This run uses the IHP SG13G2 PDK with a modified .lib file. The gates' delay, capacitance and power values were changed, so the results differ from those of the original IHP SG13G2. The other PDK files (.lef, .gds, wire RC) are unchanged.

**src/rtl/mdu_scheduler_pkg.sv**
```systemverilog
// Shared ISA constants, FSM state encoding and MDU op codes for the MDU scheduler.
package mdu_scheduler_pkg;

    typedef enum logic [1:0] {
        ST_IDLE = 2'd0,
        ST_RUN  = 2'd1,
        ST_DONE = 2'd2
    } mdu_state_e;

    typedef enum logic [1:0] {
        OP_MULT  = 2'b00,
        OP_MULTU = 2'b01,
        OP_DIV   = 2'b10,
        OP_DIVU  = 2'b11
    } mdu_op_e;

    localparam logic [5:0] OPC_SPECIAL = 6'h00;

    localparam logic [5:0] FN_MFHI  = 6'h10;
    localparam logic [5:0] FN_MTHI  = 6'h11;
    localparam logic [5:0] FN_MFLO  = 6'h12;
    localparam logic [5:0] FN_MTLO  = 6'h13;
    localparam logic [5:0] FN_MULT  = 6'h18;
    localparam logic [5:0] FN_MULTU = 6'h19;
    localparam logic [5:0] FN_DIV   = 6'h1A;
    localparam logic [5:0] FN_DIVU  = 6'h1B;

    function automatic logic [5:0] get_opcode(input logic [31:0] instr);
        return instr[31:26];
    endfunction

    function automatic logic [5:0] get_funct(input logic [31:0] instr);
        return instr[5:0];
    endfunction

endpackage

```
**src/rtl/mdu_scheduler_if.sv**
```systemverilog
// ID-stage / MDU signal bundle for the MDU scheduler.
interface mdu_scheduler_if;
    logic [31:0] idInstruction;
    logic        idHold;
    logic        idFlush;
    logic        mduStart;
    logic [1:0]  mduOp;
    logic        mduStep;
    logic        hiLoWe;
    logic        mduBusy;
    logic        stall;

    // Pipeline side: supplies the ID instruction, consumes the MDU controls.
    modport master (
        output idInstruction, idHold, idFlush,
        input  mduStart, mduOp, mduStep, hiLoWe, mduBusy, stall
    );

    // Scheduler side.
    modport slave (
        input  idInstruction, idHold, idFlush,
        output mduStart, mduOp, mduStep, hiLoWe, mduBusy, stall
    );
endinterface

```
**src/rtl/mdu_scheduler_hilo_use.sv**
```systemverilog
// Combinational decoder: flags mult/div ops and any instruction touching HI/LO.
module hilo_use
    import mdu_scheduler_pkg::*;
(
    input  logic [5:0] opcode_i,
    input  logic [5:0] funct_i,
    output logic       isMd_o,
    output logic       usesHiLo_o
);

    // Only SPECIAL-opcode instructions can be mult/div or HI/LO moves.
    always_comb begin
        isMd_o     = 1'b0;
        usesHiLo_o = 1'b0;
        if (opcode_i == OPC_SPECIAL) begin
            isMd_o     = funct_i inside {FN_MULT, FN_MULTU, FN_DIV, FN_DIVU};
            usesHiLo_o = isMd_o || (funct_i inside {FN_MFHI, FN_MTHI, FN_MFLO, FN_MTLO});
        end
    end

endmodule

```
**src/rtl/mdu_scheduler.sv**
```systemverilog
// Issues mult/div ops to the iterative MDU, counts its latency, strobes the
// HI/LO write and stalls HI/LO users in ID while an op is in flight.
module mdu_scheduler
    import mdu_scheduler_pkg::*;
#(
    parameter int unsigned MUL_CYCLES = 4,
    parameter int unsigned DIV_CYCLES = 32,
    parameter int unsigned CNT_W      = 6
) (
    input  logic          clk,
    input  logic          resetN,
    mdu_scheduler_if.slave bus
);

    localparam logic [CNT_W-1:0] MUL_LOAD = CNT_W'(MUL_CYCLES - 1);
    localparam logic [CNT_W-1:0] DIV_LOAD = CNT_W'(DIV_CYCLES - 1);

    mdu_state_e       state_q, state_d;
    logic [CNT_W-1:0] count_q, count_d;
    mdu_op_e          op_q, op_d;
    logic             start_q, start_d;

    logic       idIsMd;
    logic       idUsesHiLo;
    logic       issue;
    logic [5:0] idFunct;

    assign idFunct = get_funct(bus.idInstruction);

    hilo_use u_hilo_use (
        .opcode_i   (get_opcode(bus.idInstruction)),
        .funct_i    (idFunct),
        .isMd_o     (idIsMd),
        .usesHiLo_o (idUsesHiLo)
    );

    assign bus.mduBusy  = (state_q != ST_IDLE);
    assign bus.stall    = bus.mduBusy & idUsesHiLo;
    assign bus.mduStart = start_q;
    assign bus.mduOp    = op_q;

    // A mult/div always counts as a HI/LO user, so issue can only fire in IDLE.
    assign issue = idIsMd & ~bus.idHold & ~bus.idFlush & ~bus.stall;

    // Next-state, counter load/decrement and per-state strobes.
    always_comb begin
        state_d     = state_q;
        count_d     = count_q;
        op_d        = op_q;
        start_d     = 1'b0;
        bus.mduStep = 1'b0;
        bus.hiLoWe  = 1'b0;
        unique case (state_q)
            ST_IDLE: begin
                if (issue) begin
                    state_d = ST_RUN;
                    start_d = 1'b1;
                    op_d    = mdu_op_e'(idFunct[1:0]);
                    count_d = idFunct[1] ? DIV_LOAD : MUL_LOAD;
                end
            end
            ST_RUN: begin
                bus.mduStep = 1'b1;
                if (count_q != '0) begin
                    count_d = count_q - CNT_W'(1);
                end else begin
                    state_d = ST_DONE;
                end
            end
            ST_DONE: begin
                bus.hiLoWe = 1'b1;
                state_d    = ST_IDLE;
            end
            default: state_d = ST_IDLE;
        endcase
    end

    // State register; reset abandons any in-flight op.
    always_ff @(posedge clk) begin
        if (!resetN) begin
            state_q <= ST_IDLE;
            count_q <= '0;
            op_q    <= OP_MULT;
            start_q <= 1'b0;
        end else begin
            state_q <= state_d;
            count_q <= count_d;
            op_q    <= op_d;
            start_q <= start_d;
        end
    end

endmodule

```
**src/flat_wrapper.sv**
```systemverilog
// flat-port wrapper written by rule: the top's interface ports become plain ports
module mdu_scheduler_flat import mdu_scheduler_pkg::*;
#(
    parameter int unsigned MUL_CYCLES = 4,
    parameter int unsigned DIV_CYCLES = 32,
    parameter int unsigned CNT_W      = 6
)
  (clk, resetN, bus_idInstruction, bus_idHold, bus_idFlush, bus_mduStart, bus_mduOp, bus_mduStep, bus_hiLoWe, bus_mduBusy, bus_stall);
  mdu_scheduler_if bus_i ();
  input  logic clk;
  input  logic resetN;
  input wire logic [$bits(bus_i.idInstruction)-1:0] bus_idInstruction;
  input wire logic [$bits(bus_i.idHold)-1:0] bus_idHold;
  input wire logic [$bits(bus_i.idFlush)-1:0] bus_idFlush;
  output wire logic [$bits(bus_i.mduStart)-1:0] bus_mduStart;
  output wire logic [$bits(bus_i.mduOp)-1:0] bus_mduOp;
  output wire logic [$bits(bus_i.mduStep)-1:0] bus_mduStep;
  output wire logic [$bits(bus_i.hiLoWe)-1:0] bus_hiLoWe;
  output wire logic [$bits(bus_i.mduBusy)-1:0] bus_mduBusy;
  output wire logic [$bits(bus_i.stall)-1:0] bus_stall;
  assign bus_i.idInstruction = bus_idInstruction;
  assign bus_i.idHold = bus_idHold;
  assign bus_i.idFlush = bus_idFlush;
  assign bus_mduStart = bus_i.mduStart;
  assign bus_mduOp = bus_i.mduOp;
  assign bus_mduStep = bus_i.mduStep;
  assign bus_hiLoWe = bus_i.hiLoWe;
  assign bus_mduBusy = bus_i.mduBusy;
  assign bus_stall = bus_i.stall;
  mdu_scheduler #(.MUL_CYCLES(MUL_CYCLES), .DIV_CYCLES(DIV_CYCLES), .CNT_W(CNT_W)) u_core (.clk(clk), .resetN(resetN), .bus(bus_i));
endmodule
```
**config.mk**
```make
export PLATFORM = ihp-sg13g2
export DESIGN_NAME = mdu_scheduler_flat
export DESIGN_NICKNAME = d
export VERILOG_FILES = /design/src/rtl/mdu_scheduler_pkg.sv /design/src/rtl/mdu_scheduler_if.sv /design/src/rtl/mdu_scheduler_hilo_use.sv /design/src/rtl/mdu_scheduler.sv /design/src/flat_wrapper.sv
export SDC_FILE = /design/constraint.sdc
export NUM_CORES = 1
export LEC_CHECK = 0
export ABC_AREA = 1
export BUFFER_PORTS_ARGS = -buffer_cell sg13g2_buf_2
export CAP_MARGIN = 20
export CORE_AREA = 20 20 83 86
export DETAILED_ROUTE_END_ITERATION = 8
export DIE_AREA = 0 0 103 106
export GPL_TIMING_DRIVEN = 0
export LIB_FILES = /design/modified/sg13g2_stdcell_typ_1p20V_25C.lib
export PLACE_DENSITY = 0.54
export SLEW_MARGIN = 15
export SYNTH_ARGS = -nofsm -noshare
export SYNTH_HDL_FRONTEND = slang
export SYNTH_SLANG_ARGS = --single-unit
export TNS_END_PERCENT = 20
```
**constraint.sdc**
```tcl
create_clock -name clk -period 2 [get_ports clk]
set_clock_uncertainty 0.1 [all_clocks]
set_input_delay 0.1 -clock clk [delete_from_list [all_inputs] [get_ports clk]]
set_output_delay 0.1 -clock clk [all_outputs]
set_load 0.01 [all_outputs]
```
**ihp-sg13g2_excerpts/config.mk**
```make
# Excerpt of ihp-sg13g2/config.mk
# The design's config.mk overrides what is set with ?=.
export DONT_USE_CELLS += \
sg13g2_lgcp_1 \
sg13g2_sighold \
sg13g2_slgcp_1 \
sg13g2_dfrbp_2
export IO_PLACER_V ?= Metal2
export IO_PLACER_H ?= Metal3
export CORE_MARGIN ?= 17.5
export PLACE_DENSITY ?= 0.65
export MIN_ROUTING_LAYER    ?= Metal2
export MAX_ROUTING_LAYER    ?= Metal5
```
**ihp-sg13g2_excerpts/tech.lef**
```lef
# Excerpt of ihp-sg13g2/lef/sg13g2_tech.lef
LAYER Metal1
  TYPE ROUTING ;
  DIRECTION HORIZONTAL ;
  PITCH 0.42 ;
  WIDTH 0.16 ;
END Metal1
LAYER Metal2
  TYPE ROUTING ;
  DIRECTION VERTICAL ;
  PITCH 0.48 ;
  WIDTH 0.20 ;
END Metal2
LAYER Metal3
  TYPE ROUTING ;
  DIRECTION HORIZONTAL ;
  PITCH 0.42 ;
  WIDTH 0.20 ;
END Metal3
LAYER Metal4
  TYPE ROUTING ;
  DIRECTION VERTICAL ;
  PITCH 0.48 ;
  WIDTH 0.20 ;
END Metal4
LAYER Metal5
  TYPE ROUTING ;
  DIRECTION HORIZONTAL ;
  PITCH 0.42 ;
  WIDTH 0.20 ;
END Metal5
# Excerpt of ihp-sg13g2/lef/sg13g2_stdcell.lef
SITE CoreSite
  CLASS CORE ;
  SIZE 0.48 BY 3.78 ;
END CoreSite
```
**ihp-sg13g2_excerpts/setRC.tcl**
```tcl
# Excerpt of ihp-sg13g2/setRC.tcl
# Resistance in kohm and capacitance in pF, per um of wire. Final timing uses extracted values instead.
set_layer_rc -layer Metal2 -resistance 2.53519E-03 -capacitance 1.69121E-04
set_layer_rc -layer Metal3 -resistance 1.54329E-03 -capacitance 1.82832E-04
set_layer_rc -layer Metal4 -resistance 6.31424E-04 -capacitance 1.66454E-04
set_layer_rc -layer Metal5 -resistance 6.84051E-04 -capacitance 8.57431E-05
set_wire_rc -signal -resistance 2.07259E-03 -capacitance 1.73072E-04
set_wire_rc -clock -resistance 2.48603E-03 -capacitance 1.44812E-04
```
**ihp-sg13g2_excerpts/modified/cells.lib**
```liberty
/* modified .lib (not the original values) */
/* Excerpt of the modified library that the flow read. Cells: for some kinds of gate, the type with
   the most total area after synthesis of run 1. Some cells of the worst setup path after layout of
   run 1 are included. Delay tables are given for some arcs of that path, cut to the rows and
   columns near its slews and loads. Further tables are examples, with their first few index points
   only. Everything else is left out. */
/* /design/modified/sg13g2_stdcell_typ_1p20V_25C.lib (modified) */
library (sg13g2_stdcell_typ_1p20V_25C) {
  delay_model : table_lookup;
  capacitive_load_unit (1,pf);
  leakage_power_unit : "1pW";
  time_unit : "1ns";
  voltage_unit : "1V";
  input_threshold_pct_fall : 50;
  input_threshold_pct_rise : 50;
  nom_voltage : 1.2;
  output_threshold_pct_fall : 50;
  output_threshold_pct_rise : 50;
  slew_lower_threshold_pct_fall : 20;
  slew_lower_threshold_pct_rise : 20;
  slew_upper_threshold_pct_fall : 80;
  slew_upper_threshold_pct_rise : 80;
  power_lut_template (POWER_7x7ds1) {
    variable_1 : input_transition_time;
    variable_2 : total_output_net_capacitance;
  }
  lu_table_template (TIMING_DELAY_7x7ds1) {
    variable_1 : input_net_transition;
    variable_2 : total_output_net_capacitance;
  }
  power_lut_template (passive_POWER_7x1ds1) {
    variable_1 : input_transition_time;
  }
  cell (sg13g2_a21oi_1) {
    area : 9.072;
    cell_leakage_power : 61.8176;
    pin (Y) {
      direction : "output";
      function : "!((A1*A2)+B1)";
      timing () {
        related_pin : "A1";
        timing_sense : negative_unate;
        timing_type : combinational;
        cell_rise (TIMING_DELAY_7x7ds1) {
          index_1 ("0.0186, 0.0966, 0.174, 0.3294");
          index_2 ("0.001, 0.0234, 0.039");
          values ( \
            "0.0605142, 0.230527, 0.346669", \
            "0.0937157, 0.272399, 0.389089", \
            "0.11189, 0.307603, 0.425777", \
            "0.134471, 0.369687, 0.495614" \
          );
        }
      }
      internal_power () {
        related_pin : "B1";
        rise_power (POWER_7x7ds1) {
          index_1 ("0.0186, 0.0966, 0.174");
          index_2 ("0.001, 0.0234, 0.039");
          values ( \
            "0.0040568, 0.00486621, 0.00479154", \
            "0.00394927, 0.00441602, 0.0045029", \
            "0.00422784, 0.00427754, 0.00438518" \
          );
        }
      }
    }
    pin (A1) {
      direction : "input";
      capacitance : 0.0029235;
    }
    pin (A2) {
      direction : "input";
      capacitance : 0.00295801;
    }
    pin (B1) {
      direction : "input";
      capacitance : 0.00279194;
    }
  }
  cell (sg13g2_a21oi_2) {
    area : 14.5152;
    pin (Y) {
      direction : "output";
      function : "!((A1*A2)+B1)";
      timing () {
        related_pin : "A1";
        timing_sense : negative_unate;
        timing_type : combinational;
        cell_fall (TIMING_DELAY_7x7ds1) {
          index_1 ("0.174, 0.3294, 0.6408");
          index_2 ("0.001, 0.0468");
          values ( \
            "0.104058, 0.274111", \
            "0.134093, 0.349418", \
            "0.17596, 0.461637" \
          );
        }
      }
    }
    pin (A1) {
      direction : "input";
      capacitance : 0.00563865;
    }
    pin (A2) {
      direction : "input";
      capacitance : 0.00589787;
    }
    pin (B1) {
      direction : "input";
      capacitance : 0.00547091;
    }
  }
  cell (sg13g2_and3_1) {
    area : 12.7008;
    cell_leakage_power : 120.263;
    pin (X) {
      direction : "output";
      function : "(A*B*C)";
      timing () {
        related_pin : "A";
        timing_sense : positive_unate;
        timing_type : combinational;
        cell_rise (TIMING_DELAY_7x7ds1) {
          index_1 ("0.0186, 0.0966, 0.174");
          index_2 ("0.001, 0.0234, 0.039");
          values ( \
            "0.168114, 0.3095, 0.391711", \
            "0.227579, 0.36992, 0.452669", \
            "0.270868, 0.416079, 0.498869" \
          );
        }
      }
    }
    pin (A) {
      direction : "input";
      capacitance : 0.00355001;
    }
    pin (B) {
      direction : "input";
      capacitance : 0.00352017;
    }
    pin (C) {
      direction : "input";
      capacitance : 0.00353147;
    }
  }
  cell (sg13g2_dfrbpq_1) {
    area : 48.9888;
    cell_leakage_power : 387.992;
    pin (Q) {
      direction : "output";
      function : "IQ";
      timing () {
        related_pin : "CLK";
        timing_sense : non_unate;
        timing_type : rising_edge;
        cell_fall (TIMING_DELAY_7x7ds1) {
          index_1 ("0.0186, 0.0966");
          index_2 ("0.0234, 0.039");
          values ( \
            "0.263489, 0.307101", \
            "0.311035, 0.35482" \
          );
        }
      }
    }
    pin (CLK) {
      direction : "input";
      capacitance : 0.00271429;
      internal_power () {
        rise_power (passive_POWER_7x1ds1) {
          index_1 ("0.0186, 0.0966");
          values ( \
            "0.0176749, 0.0170568" \
          );
        }
      }
    }
    pin (D) {
      direction : "input";
      capacitance : 0.00139123;
    }
    pin (RESET_B) {
      direction : "input";
      capacitance : 0.00498493;
    }
    ff (IQ,IQN) {
      clear : "RESET_B'";
      clocked_on : "CLK";
      next_state : "D";
    }
  }
  cell (sg13g2_inv_1) {
    area : 5.4432;
    cell_leakage_power : 37.1719;
    pin (Y) {
      direction : "output";
      function : "!(A)";
      timing () {
        related_pin : "A";
        timing_sense : negative_unate;
        timing_type : combinational;
        cell_rise (TIMING_DELAY_7x7ds1) {
          index_1 ("0.0186, 0.0966");
          index_2 ("0.001, 0.0234");
          values ( \
            "0.0351656, 0.145174", \
            "0.0681151, 0.217818" \
          );
        }
      }
    }
    pin (A) {
      direction : "input";
      capacitance : 0.00318287;
    }
  }
  cell (sg13g2_nand2_1) {
    area : 7.2576;
    cell_leakage_power : 40.6228;
    pin (Y) {
      direction : "output";
      function : "!(A*B)";
      timing () {
        related_pin : "A";
        timing_sense : negative_unate;
        timing_type : combinational;
        cell_fall (TIMING_DELAY_7x7ds1) {
          index_1 ("0.0966, 0.174, 0.3294");
          index_2 ("0.001, 0.0234, 0.039");
          values ( \
            "0.106392, 0.332854, 0.462656", \
            "0.132203, 0.404408, 0.543082", \
            "0.167501, 0.516882, 0.679565" \
          );
        }
      }
    }
    pin (A) {
      direction : "input";
      capacitance : 0.00294365;
    }
    pin (B) {
      direction : "input";
      capacitance : 0.00303768;
    }
  }
  cell (sg13g2_nand2_2) {
    area : 10.8864;
    pin (Y) {
      direction : "output";
      function : "!(A*B)";
      timing () {
        related_pin : "A";
        timing_sense : negative_unate;
        timing_type : combinational;
        cell_fall (TIMING_DELAY_7x7ds1) {
          index_1 ("0.0966, 0.174, 0.3294");
          index_2 ("0.001, 0.0468, 0.078");
          values ( \
            "0.097815, 0.341469, 0.476754", \
            "0.121523, 0.413744, 0.557329", \
            "0.153434, 0.527458, 0.695309" \
          );
        }
      }
    }
    pin (A) {
      direction : "input";
      capacitance : 0.00570345;
    }
    pin (B) {
      direction : "input";
      capacitance : 0.00582739;
    }
  }
  cell (sg13g2_nor2_1) {
    area : 7.2576;
    cell_leakage_power : 44.7787;
    pin (Y) {
      direction : "output";
      function : "!(A+B)";
      internal_power () {
        related_pin : "B";
        rise_power (POWER_7x7ds1) {
          index_1 ("0.0186, 0.0966, 0.174");
          index_2 ("0.001, 0.0234, 0.039");
          values ( \
            "0.00352113, 0.00417972, 0.00418367", \
            "0.00338963, 0.00378045, 0.00383644", \
            "0.00363253, 0.00374558, 0.00377559" \
          );
        }
      }
    }
    pin (A) {
      direction : "input";
      capacitance : 0.00340556;
    }
    pin (B) {
      direction : "input";
      capacitance : 0.00326935;
    }
  }
  cell (sg13g2_nor2_2) {
    area : 10.8864;
    pin (Y) {
      direction : "output";
      function : "!(A+B)";
      timing () {
        related_pin : "A";
        timing_sense : negative_unate;
        timing_type : combinational;
        cell_rise (TIMING_DELAY_7x7ds1) {
          index_1 ("0.0966, 0.174, 0.3294");
          index_2 ("0.001, 0.0234, 0.039, 0.0648");
          values ( \
            "0.0922103, 0.20124, 0.269085, 0.379488", \
            "0.109648, 0.236273, 0.308075, 0.420676", \
            "0.130303, 0.29177, 0.374355, 0.496886" \
          );
        }
      }
    }
    pin (A) {
      direction : "input";
      capacitance : 0.00649972;
    }
    pin (B) {
      direction : "input";
      capacitance : 0.00627684;
    }
  }
  cell (sg13g2_o21ai_1) {
    area : 9.072;
    cell_leakage_power : 70.9184;
    pin (Y) {
      direction : "output";
      function : "!((A1+A2)*B1)";
      timing () {
        related_pin : "A1";
        timing_sense : negative_unate;
        timing_type : combinational;
        cell_rise (TIMING_DELAY_7x7ds1) {
          index_1 ("0.0186, 0.0966, 0.174");
          index_2 ("0.001, 0.0234");
          values ( \
            "0.0962518, 0.322023", \
            "0.137302, 0.368686", \
            "0.163993, 0.408622" \
          );
        }
      }
    }
    pin (A1) {
      direction : "input";
      capacitance : 0.003911;
    }
    pin (A2) {
      direction : "input";
      capacitance : 0.0038751;
    }
    pin (B1) {
      direction : "input";
      capacitance : 0.00372317;
    }
  }
  cell (sg13g2_or2_2) {
    area : 10.8864;
    cell_leakage_power : 119.364;
    pin (X) {
      direction : "output";
      function : "(A+B)";
      timing () {
        related_pin : "A";
        timing_sense : positive_unate;
        timing_type : combinational;
        cell_rise (TIMING_DELAY_7x7ds1) {
          index_1 ("0.0186, 0.0966");
          index_2 ("0.001, 0.0468");
          values ( \
            "0.0805587, 0.167206", \
            "0.130828, 0.218405" \
          );
        }
      }
    }
    pin (A) {
      direction : "input";
      capacitance : 0.00272626;
    }
    pin (B) {
      direction : "input";
      capacitance : 0.00253483;
    }
  }
  cell (sg13g2_tiehi) {
    area : 7.2576;
    cell_leakage_power : 48.1949;
    pin (L_HI) {
      direction : "output";
      function : "1";
    }
  }
}
```
Results with the modified .lib:
Use of the excerpt's cells after synthesis of run 1
Instances and area
  dfrbpq_1: count 11, area of all instances 538.9 um^2
  a21oi_1: count 12, area of all instances 108.9 um^2
  nor2_1: count 11, area of all instances 79.8 um^2
  nor2_2: count 7, area of all instances 76.2 um^2
  inv_1: count 12, area of all instances 65.3 um^2
  o21ai_1: count 6, area of all instances 54.4 um^2
  nand2_1: count 7, area of all instances 50.8 um^2
  a21oi_2: count 2, area of all instances 29.0 um^2
  and3_1: count 1, area of all instances 12.7 um^2
  or2_2: count 1, area of all instances 10.9 um^2
  tiehi: count 1, area of all instances 7.3 um^2
  types not in the excerpt (7): count 15, area of all instances 139.7 um^2
  all cells: count 86, area of all instances 1173.9 um^2

Slew, load and delay along the final worst setup path of run 1
With extracted wires. A load is pins plus wire; the timer also models wire resistance, so a delay can differ from the table's value at that load.
Start of the path
  path type: register to register
  clock arrival at the launching flip-flop: 0.2031 ns
Arc by arc
  dfrbpq_1: pins CLK -> Q, edges rise -> fall, input wire delay 0.0000 ns, input slew 0.0755 ns, fanout 5, output load 0.0235 pF, cell delay 0.2981 ns, arrival at the output 0.5012 ns
  nor2_2: pins A -> Y, edges fall -> rise, input wire delay 0.0004 ns, input slew 0.0982 ns, fanout 2, output load 0.0110 pF, cell delay 0.1413 ns, arrival at the output 0.6429 ns
  nand2_2: pins A -> Y, edges rise -> fall, input wire delay 0.0001 ns, input slew 0.1028 ns, fanout 2, output load 0.0126 pF, cell delay 0.1622 ns, arrival at the output 0.8052 ns
  nor3_2: pins A -> Y, edges fall -> rise, input wire delay 0.0001 ns, input slew 0.1218 ns, fanout 3, output load 0.0176 pF, cell delay 0.2580 ns, arrival at the output 1.0634 ns
  a21oi_2: pins A1 -> Y, edges rise -> fall, input wire delay 0.0002 ns, input slew 0.2122 ns, fanout 4, output load 0.0218 pF, cell delay 0.1934 ns, arrival at the output 1.2570 ns
  nor2_2: pins A -> Y, edges fall -> rise, input wire delay 0.0003 ns, input slew 0.1400 ns, fanout 5, output load 0.0243 pF, cell delay 0.2248 ns, arrival at the output 1.4820 ns
  nand2_1: pins A -> Y, edges rise -> fall, input wire delay 0.0001 ns, input slew 0.1795 ns, fanout 1, output load 0.0038 pF, cell delay 0.1674 ns, arrival at the output 1.6495 ns
  a21oi_1: pins A1 -> Y, edges fall -> rise, input wire delay 0.0000 ns, input slew 0.1214 ns, fanout 1, output load 0.0030 pF, cell delay 0.1164 ns, arrival at the output 1.7659 ns
End of the path
  arrival time: 1.7660 ns
  required time: 1.9440 ns
  slack: 0.1780 ns

Results with the modified .lib:
==> results of run 1 <==
[final cells by class]
| type | count | share of cell area (%) |
|---|---|---|
| clock buffers | 4 | 2.275 |
| multi-input cells | 60 | 36.89 |
| tie cells | 11 | 5.269 |
| repair buffers | 25 | 14.73 |
| flip-flops and latches | 11 | 35.57 |
| inverters | 14 | 5.269 |
[cell families after synthesis]
logic type / count (synthesis) / synth area share, %
AND/OR/NAND/NOR: 40 / 30.29
AO/OA/AOI/OAI: 20 / 16.38
buffers and inverters: 14 / 6.801
flip-flops: 11 / 45.90
other: 1 / 0.6182
[routing by layer]
metal / global-route usage, % / up-vias / wire (um)
Metal4: 0 / 0 / 0
Metal5: 0 / - / 0
Metal1: - / 350 / -
Metal3: 4.213 / 0 / 792
Metal2: 9.379 / 249 / 1542
[timing repair]
| item | 4_1_cts | 5_1_grt |
|---|---|---|
| setup buffers | 0 | 2 |
| gates resized for setup | 0 | 3 |
| setup endpoints to repair | 0 | 4 |
[Yosys cell counts]
cell	instances	area, um2
sg13g2_a21oi_1	12	108.9
sg13g2_a21oi_2	2	29.03
sg13g2_and3_1	1	12.70
sg13g2_dfrbpq_1	11	538.9
sg13g2_inv_1	12	65.32
sg13g2_inv_2	2	14.52
sg13g2_nand2_1	7	50.80
sg13g2_nand2b_1	1	9.072
sg13g2_nand3_1	1	9.072
sg13g2_nor2_1	11	79.83
sg13g2_nor2_2	7	76.20
sg13g2_nor2b_1	3	27.22
sg13g2_nor3_1	6	54.43
sg13g2_nor3_2	1	16.33
sg13g2_o21ai_1	6	54.43
sg13g2_or2_1	1	9.072
sg13g2_or2_2	1	10.89
sg13g2_tiehi	1	7.258
[worst paths after layout]
check / start / endpoint / slack, ps / cells after the start
max: u_core.count_q[0]$_SDFFE_PN0P_ / u_core.count_q[3]$_SDFFE_PN0P_ / 180 / 7
min: bus_idInstruction[0] / u_core.bus.mduOp[0]$_SDFFE_PN0P_ / 10 / 3
max reg2reg: u_core.count_q[0]$_SDFFE_PN0P_ / u_core.count_q[3]$_SDFFE_PN0P_ / 180 / 7
min reg2reg: u_core.bus.mduOp[1]$_SDFFE_PN0P_ / u_core.bus.mduOp[1]$_SDFFE_PN0P_ / 370 / 2
[flip-flops by register name, summed over array words and instances, names as in the netlist]
| name | count |
|---|---|
| u_core.count_q | 6 |
| u_core.bus.mduOp | 2 |
| u_core.state_q | 2 |
| u_core.bus.mduStart | 1 |
[stage by stage]
stage          hold WS [ps]  setup TNS, ps  std cells
6_report              13.66              0        125
5_1_grt               3.509         -25.08        125
4_1_cts               9.777              0        123
3_5_place_dp          248.2              0        119
3_3_place_gp          235.4              0        118
2_1_floorplan         120.4              0         96
[report_power, final]
group / switching, uW / internal (uW)
logic: 10.7 / 16.6
registers: 0.0270 / 470
clock network: 47.1 / 55.7
[worst max-delay path, cell delays in order (launching register included)]
cell and delay, ps:
sg13g2_dfrbpq_1 300, sg13g2_nor2_2 140, sg13g2_nand2_2 160, sg13g2_nor3_2 260, sg13g2_a21oi_2 190, sg13g2_nor2_2 220
sg13g2_nand2_1 170, sg13g2_a21oi_1 120
==> impl_metrics.py, run 1 <==
metrics = {
    "run_status": {
        "status": "finished clean",
    },
    "routing": {
        "drt_first_pass_iters": 4,
        "route.antenna.remaining_nets": 0,
        "viasPerCell": 4.792,
        "drt_drc_violations_left": 0,
        "drt_iter0_markers": 31,
        "wl_per_cell_um": 18.68,
        "num_vias": 599,
        "sum_of_routed_wire_length_over_all_layers_um": 2335,
    },
    "cts": {
        "cts_inserted_buffers": 3,
        "insertion_delay_ps": 200,
        "cts_max_level": 1,
        "clock_path_buffers": 2,
        "cts_sinks": 11,
        "cts_hold_buffers": 0,
        "cts_root_buf": "sg13g2_buf_2",
        "cts_tree": "done",
        "path_clk_slew_ps": 80,
    },
    "floorplan": {
        "floorplan.die.height_um": 106,
        "starting_density_pct": 31.11,
        "die_area_um2": 10920,
        "core-area_um2": 3774,
        "tap_cells": 0,
        "num_rows": 16,
        "io_pins": 43,
        "die_w_um": 103,
    },
    "finish": {
        "final_instance_area_um2": 1515,
        "area.growth.synth_to_final_pct": 29.06,
        "drive_above_1_share_pct": 32.80,
        "fillers": 257,
        "mostFrequentLayoutCell": "sg13g2_buf_2",
        "antenna_cells": 0,
        "finish.net_count": 162,
        "multi_input_comb_area_um2": 558.8,
        "regArea_um2": 538.9,
        "most-common-layout-cells": "sg13g2_buf_2, sg13g2_inv_1, sg13g2_a21oi_1",
        "final_core_utilization_pct": 40.14,
    },
    "sta": {
        "finalWorstPathRequiredPeriod_ps": 1822,
        "fmax_mhz": 548.9,
        "hold_violations": 0,
        "min_period_over_period_pct": 91.10,
        "slew-limit-headroom_pct": 89.25,
        "number_of_max_fanout_violations_in_the_final_report": 0,
        "timing_max_transition_violations_final": 0,
        "report.final.setup_viol": 0,
        "fin_ws_ps": 178.0,
        "tightest_slew_ps": 269.7,
    },
    "place": {
        "place_worst_setup_slack_ps": 71.04,
        "place.detailed.hpwl_um": 1846,
        "input_output_buffers": 22,
        "detailed_place.area_um2": 1453,
        "finalWeightedCongestion": 0.4629,
    },
    "grt": {
        "vias_in_the_first_global_route": 617,
        "grt_max_degree": 9,
        "globalRoute.totalOverflow": 0,
        "antenna_found_initial": 0,
        "grt_first_pass_wirelength_um": 3729,
        "grtUsageTotal_pct": 3.198,
    },
    "worst_setup_path": {
        "critPathKind": "flip-flop to flip-flop",
        "cp-start-kind": "flip-flop",
        "critPathMaxFanout": 5,
        "setup.worst_path.end_class": "flip-flop",
        "required_ps": 1940,
        "critical_path_arrival_ps": 1770,
    },
    "min_path": {
        "worst_hold_check_path_type": "input port to flip-flop",
    },
    "synth": {
        "syn-cell-area_um2": 1174,
        "yosysWarnings": 1,
        "ys_ff_latch": 11,
        "synth_cell_types": 18,
        "number_of_cells_produced_by_synthesis": 86,
        "postSynthAreaPerCell_um2": 13.65,
        "synth.yosys.seq_area_share_pct": 45.90,
    },
    "power_and_ir_drop": {
        "cellPowerDensity_nw_per_um2": 396.1,
        "ir_drop_uv": 1769,
        "leakage_uw": 0.1171,
        "post-layout-total-power_uw": 600.0,
    },
    "run": {
        "drv_cap": 0,
    },
}
(Power assumes the default switching activity.)
==> inputs of run 2 (changes only) <==
==> constraint.sdc (replaced) <==
create_clock -name clk -period 1.7 [get_ports clk]
set_clock_uncertainty 0.1 [all_clocks]
set_input_delay 0.085 -clock clk [delete_from_list [all_inputs] [get_ports clk]]
set_output_delay 0.085 -clock clk [all_outputs]
set_load 0.01 [all_outputs]
Results with the modified .lib:
==> run 2 against run 1 <==
Net effect: the run now ends with negative setup slack unresolved; sequential share of layout area fell by 3.9 points; worst hold slack improved by 7.9 ps; fmax is 6.8% higher; power is 18% higher; critical path depth increased by 2; global-route usage rose by 0.22 points; utilization rose by 5.7 points; via count rose by 15%; wire length increased by 12%; non-clock buffer count up 20; final cell count up 16%; setup slack worse by 180 ps; largest power group unchanged.
==> impl_metrics.py, run 2 (same netlist as run 1, synthesis figures left out) <==
metrics = {
    "run_status": {
        "status": "finished, violations left",
        "failed_checks": "negative setup slack",
    },
    "power_and_ir_drop": {
        "ir_drop_uv": 2101,
        "pwr-share-clk_pct": 17.1,
        "cellPowerDensity_nw_per_um2": 410.9,
        "power_frac_comb_pct": 5.0,
        "cell_internal_pwr_uw": 640.7,
        "power_switching_share_pct": 9.817,
        "power_frac_seq_pct": 77.9,
        "leakage_uw": 0.1061,
        "net_switching_power_figure_uw": 69.76,
    },
    "worst_setup_path": {
        "critical_path.reg2reg.startpoint": "u_core.count_q[0]$_SDFFE_PN0P_",
        "critPathMaxFanout": 4,
        "timing.critical_path.slowest_cell_delay_ps": 280,
        "setup.worst_path.end_class": "flip-flop",
        "worst_setup_path_startpoint": "u_core.count_q[0]$_SDFFE_PN0P_",
        "reg2regPathDepth": 9,
        "critical_path_arrival_ps": 1660,
        "critical_path.most_common_cell": "sg13g2_buf_1",
        "worstReg2RegEnd": "u_core.count_q[5]$_SDFFE_PN0P_",
        "crit_path_top_delay_cell": "sg13g2_dfrbpq_2",
        "required_ps": 1660,
        "critPathKind": "flip-flop to flip-flop",
        "crit_chain": "nor2_2 -> nand2_2 -> nor3_2 -> a21oi_2 -> buf_1 -> buf_1 -> or2_2 -> a21oi_1 -> nor2_1",
        "cp-start-kind": "flip-flop",
        "critPathTopFamily": "simple AND/OR/NAND/NOR gates",
        "path_length_in_cells_of_the_critical_path": 9,
        "worstPathBufferInverterCount": 2,
        "worstSetupEndpoint": "u_core.count_q[5]$_SDFFE_PN0P_",
        "ff2ff_setup_slack_ps": -7,
    },
    "grt": {
        "globalRoute.totalOverflow": 0,
        "grt_max_degree": 9,
        "grt_first_pass_wirelength_um": 4032,
        "vias_in_the_first_global_route": 662,
        "grtUsageTotal_pct": 3.420,
        "antenna_found_initial": 0,
    },
    "place": {
        "input_output_buffers": 22,
        "place.detailed.hpwl_um": 1846,
        "place.detailed.instances": 119,
        "finalWeightedCongestion": 0.4629,
    },
    "finish": {
        "regArea_um2": 547.9,
        "mostFrequentLayoutCell": "sg13g2_buf_2",
        "drive_above_1_share_pct": 40.00,
        "largest_register": "u_core.count_q",
        "area.growth.synth_to_final_pct": 47.29,
        "fillers": 257,
        "largest_reg_flops": 6,
        "post_layout_nonfiller_instances": 145,
        "antenna_cells": 0,
        "multi_input_comb_area_um2": 578.8,
        "finish.net_count": 182,
        "most-common-layout-cells": "sg13g2_buf_2, sg13g2_buf_1, sg13g2_a21oi_1, sg13g2_tiehi, sg13g2_inv_1",
    },
    "min_path": {
        "worst_hold_check_path_type": "input port to flip-flop",
        "hold_path_startpoint": "resetN",
    },
    "sta": {
        "finalWorstPathRequiredPeriod_ps": 1707,
        "fin_ws_ps": -6.628,
        "fmax_mhz": 586.0,
        "timing_max_transition_violations_final": 0,
        "setup_total_negative_slack_ps": -6.628,
        "slew-limit-headroom_pct": 88.77,
        "number_of_max_fanout_violations_in_the_final_report": 0,
        "min_period_over_period_pct": 100.4,
        "hold_violations": 0,
        "setup_repair_after_global_routing_missed_its_margin": "true",
        "tightest_slew_ps": 281.6,
        "report.final.setup_viol": 1,
    },
    "routing": {
        "metal4RoutedLength_um": 57,
        "routedLengthmetal2_um": 1712,
        "drt_first_pass_iters": 4,
        "drt_iter0_markers": 55,
        "num_vias": 689,
        "route.antenna.remaining_nets": 0,
        "drt_drc_violations_left": 0,
        "sum_of_routed_wire_length_over_all_layers_um": 2625,
        "viasPerCell": 4.752,
        "wl_per_cell_um": 18.10,
        "metal3WireLength_um": 855,
    },
    "floorplan": {
        "floorplan.die.height_um": 106,
        "die_area_um2": 10920,
        "core-area_um2": 3774,
        "num_rows": 16,
        "io_pins": 43,
        "die_w_um": 103,
        "tap_cells": 0,
        "starting_density_pct": 31.11,
    },
    "cts": {
        "path_clk_slew_ps": 80,
        "cts_tree": "done",
        "cts_sinks": 11,
        "clock_path_buffers": 2,
        "cts_max_level": 1,
        "cts_root_buf": "sg13g2_buf_2",
        "cts_inserted_buffers": 3,
        "insertion_delay_ps": 210,
    },
    "run": {
        "drv_cap": 0,
    },
}
==> run 2: cell type report <==
cell class                 instances  area share [%]
multi-input combinational         60           33.47
inverter                          14           5.037
tie                               11           4.617
sequential                        11           31.69
clock buffer                       4           1.994
timing repair buffer              45           23.19
==> run 2: metal layers <==
metal	part of all wire [%]	GRT usage [%]	vias to the layer above
Metal5	0	0	-
Metal4	2.2	0	0
Metal3	33	4.411	11
Metal2	65	10.16	284
Metal1	-	-	394
==> run 2: worst min path at each step <==
stage	endpoint	cells after the start
2_1_floorplan	u_core.bus.mduOp[0]$_SDFFE_PN0P_	2
3_3_place_gp	u_core.bus.mduOp[0]$_SDFFE_PN0P_	3
3_5_place_dp	u_core.bus.mduOp[0]$_SDFFE_PN0P_	3
4_1_cts	u_core.bus.mduOp[1]$_SDFFE_PN0P_	3
5_1_grt	u_core.bus.mduOp[0]$_SDFFE_PN0P_	3
6_report	u_core.bus.mduOp[0]$_SDFFE_PN0P_	3
==> run 2: power by group through the flow <==
| stage | logic [uW] | clock network, uW | registers (uW) |
|---|---|---|---|
| 2_1_floorplan | 12.6 | 0 | 566 |
| 3_3_place_gp | 31.5 | 0 | 566 |
| 3_5_place_dp | 31.9 | 0 | 566 |
| 4_1_cts | 34.1 | 126 | 552 |
| 5_1_grt | 38.7 | 135 | 551 |
| 6_report | 35.4 | 122 | 553 |
==> run 2: worst min-delay path: stages <==
cell and delay [ps]:
sg13g2_buf_2 90, sg13g2_o21ai_1 70, sg13g2_a21oi_1 50
==> run 2: stage by stage <==
stage / instance area, um2 / worst slack, ps / power, uW / hold WS, ps / util (%)
floorplan: 1246 / 25.36 / 578.3 / 105.4 / -
global placement: 1446 / -239.2 / 597.2 / 220.4 / 38.32
detailed placement: 1453 / -229.0 / 597.7 / 233.2 / 38.51
CTS: 1568 / 3.854 / 712.3 / 13.81 / 41.54
global route: 1729 / -112.1 / 725.0 / 24.47 / 45.82
finish: 1729 / -6.628 / 710.6 / 21.53 / 45.82
==> run 2: timing repair <==
| item | in CTS | in global routing |
|---|---|---|
| hold buffers | 1 | 0 |
| endpoints found under the hold margin | 1 | 0 |
| pin swaps | 3 | 10 |
| setup endpoints to repair | 8 | 10 |
| setup buffers | 6 | 15 |
| resized for setup | 5 | 13 |
==> inputs of run 3 (changes only) <==
==> constraint.sdc (replaced) <==
create_clock -name clk -period 1.8 [get_ports clk]
set_clock_uncertainty 0.1 [all_clocks]
set_input_delay 0.09 -clock clk [delete_from_list [all_inputs] [get_ports clk]]
set_output_delay 0.09 -clock clk [all_outputs]
set_load 0.01 [all_outputs]
Results with the modified .lib:
==> run 3 against run 2 <==
Net effect: the flow still finishes with violations (negative setup slack); utilization fell by 3.1 points; setup slack improved by 3.4 ps; global-route usage fell by 0.13 points; worst hold slack improved by 3.5 ps; die area did not move; highest routed layer unchanged.
==> impl_metrics.py, run 3 (same netlist as run 1, synthesis figures left out) <==
metrics = {
    "run_status": {
        "status": "finished, violations left",
        "failed_checks": "negative setup slack",
    },
    "worst_setup_path": {
        "worst_setup_path_startpoint": "u_core.count_q[0]$_SDFFE_PN0P_",
        "cp-start-kind": "flip-flop",
        "critical_path_arrival_ps": 1780,
        "critPathKind": "flip-flop to flip-flop",
        "setup.worst_path.end_class": "flip-flop",
        "critical_path.reg2reg.startpoint": "u_core.count_q[0]$_SDFFE_PN0P_",
        "critPathMaxFanout": 4,
        "required_ps": 1770,
    },
    "sta": {
        "tightest_slew_ps": 281.9,
        "slew-limit-headroom_pct": 88.76,
        "number_of_max_fanout_violations_in_the_final_report": 0,
        "min_period_over_period_pct": 100.2,
        "fmax_mhz": 554.6,
        "fin_ws_ps": -3.223,
        "report.final.setup_viol": 1,
        "hold_violations": 0,
        "timing_max_transition_violations_final": 0,
        "setup_repair_after_global_routing_missed_its_margin": "true",
        "setup_total_negative_slack_ps": -3.223,
        "finalWorstPathRequiredPeriod_ps": 1803,
    },
    "cts": {
        "cts_sinks": 11,
        "cts_root_buf": "sg13g2_buf_2",
        "cts_tree": "done",
        "clock_path_buffers": 2,
        "insertion_delay_ps": 210,
        "cts_inserted_buffers": 3,
        "cts_max_level": 1,
        "path_clk_slew_ps": 80,
    },
    "place": {
        "input_output_buffers": 22,
        "finalWeightedCongestion": 0.4629,
        "place.detailed.instances": 119,
        "place.detailed.hpwl_um": 1846,
    },
    "grt": {
        "vias_in_the_first_global_route": 631,
        "grt_first_pass_wirelength_um": 3852,
        "grtUsageTotal_pct": 3.285,
        "globalRoute.totalOverflow": 0,
        "grt_max_degree": 9,
        "antenna_found_initial": 0,
    },
    "routing": {
        "sum_of_routed_wire_length_over_all_layers_um": 2417,
        "drt_drc_violations_left": 0,
        "viasPerCell": 4.750,
        "drt_first_pass_iters": 4,
        "route.antenna.remaining_nets": 0,
        "wl_per_cell_um": 18.31,
        "drt_iter0_markers": 32,
        "num_vias": 627,
    },
    "floorplan": {
        "die_w_um": 103,
        "tap_cells": 0,
        "floorplan.die.height_um": 106,
        "io_pins": 43,
        "die_area_um2": 10920,
        "num_rows": 16,
        "core-area_um2": 3774,
        "starting_density_pct": 31.11,
    },
    "min_path": {
        "worst_hold_check_path_type": "input port to flip-flop",
        "hold_path_startpoint": "resetN",
    },
    "run": {
        "drv_cap": 0,
    },
    "finish": {
        "mostFrequentLayoutCell": "sg13g2_buf_2",
        "largest_register": "u_core.count_q",
        "most-common-layout-cells": "sg13g2_buf_2, sg13g2_a21oi_1, sg13g2_tiehi, sg13g2_inv_1, sg13g2_nor2_1",
        "drive_above_1_share_pct": 38.64,
        "area.growth.synth_to_final_pct": 37.25,
        "fillers": 252,
        "largest_reg_flops": 6,
        "post_layout_nonfiller_instances": 132,
        "finish.net_count": 169,
        "antenna_cells": 0,
    },
    "power_and_ir_drop": {
        "leakage_uw": 0.1129,
        "cellPowerDensity_nw_per_um2": 416.1,
        "post-layout-total-power_uw": 670.4,
        "ir_drop_uv": 1892,
    },
}
[run 3: cell types whose count changed in the layout (fill, tap and decap cells not counted), sizes merged]
cell and delta:
buf -13
[run 3: worst paths after layout]
kind | slack [ps] | cells after the start | to
max | -3 | 9 | u_core.count_q[4]$_SDFFE_PN0P_
min | 20 | 3 | u_core.bus.mduOp[1]$_SDFFE_PN0P_
max reg2reg | -3 | 9 | u_core.count_q[4]$_SDFFE_PN0P_
min reg2reg | 370 | 2 | u_core.bus.mduOp[1]$_SDFFE_PN0P_
[run 3: cell type report]
type                    count  area, um2  share of cell area (%)
repair buffers             32      290.3                   18.02
flip-flops and latches     11      544.3                   33.78
tie cells                  11      79.83                   4.955
inverters                  14      87.09                   5.405
clock buffers               4      34.47                   2.140
multi-input cells          60      575.2                   35.70
[run 3: critical path, cell delays in order, from the launching register on]
cell and delay [ps]:
sg13g2_dfrbpq_2 280, sg13g2_nor2_2 110, sg13g2_nand2_2 170, sg13g2_nor3_2 260, sg13g2_a21oi_2 200, sg13g2_nor2_2 200
sg13g2_buf_2 160, sg13g2_a21oi_2 80, sg13g2_inv_2 60, sg13g2_nor2_1 50
[run 3: per-layer routing]
| metal | part of all wire, % | vias to the layer above | routed length [um] | GRT usage, % |
|---|---|---|---|---|
| Metal1 | - | 365 | - | - |
| Metal4 | 0.25 | 0 | 6 | 0 |
| Metal2 | 66 | 260 | 1592 | 9.701 |
| Metal3 | 34 | 2 | 818 | 4.279 |
| Metal5 | 0 | - | 0 | 0 |
[run 3: power by group]
| part | switching (uW) | internal [uW] | total (uW) |
|---|---|---|---|
| registers | 0.0286 | 522 | 522 |
| clock network | 53.0 | 61.9 | 115 |
| logic | 12.6 | 20.3 | 32.9 |
| total | 65.6 | 605 | 670 |
[run 3: timing repair]
action / 4_1_cts / 5_1_grt
pin swaps: 1 / 7
setup buffers: 0 / 8
setup endpoints to repair: 6 / 4
gates resized for setup: 4 / 10
hold buffers: 1 / 0
hold endpoints to repair: 1 / 0
[run 3: metrics by stage]
stage / worst slack (ps) / hold slack, ps / util, % / instance area [um2]
after floorplan: 125.4 / 110.4 / - / 1246
after global placement: -139.2 / 225.4 / 38.32 / 1446
after detailed placement: -129.0 / 238.2 / 38.51 / 1453
after CTS: 16.54 / 18.81 / 40.24 / 1519
after global routing: -93.59 / 29.54 / 42.69 / 1611
final: -3.223 / 24.99 / 42.69 / 1611
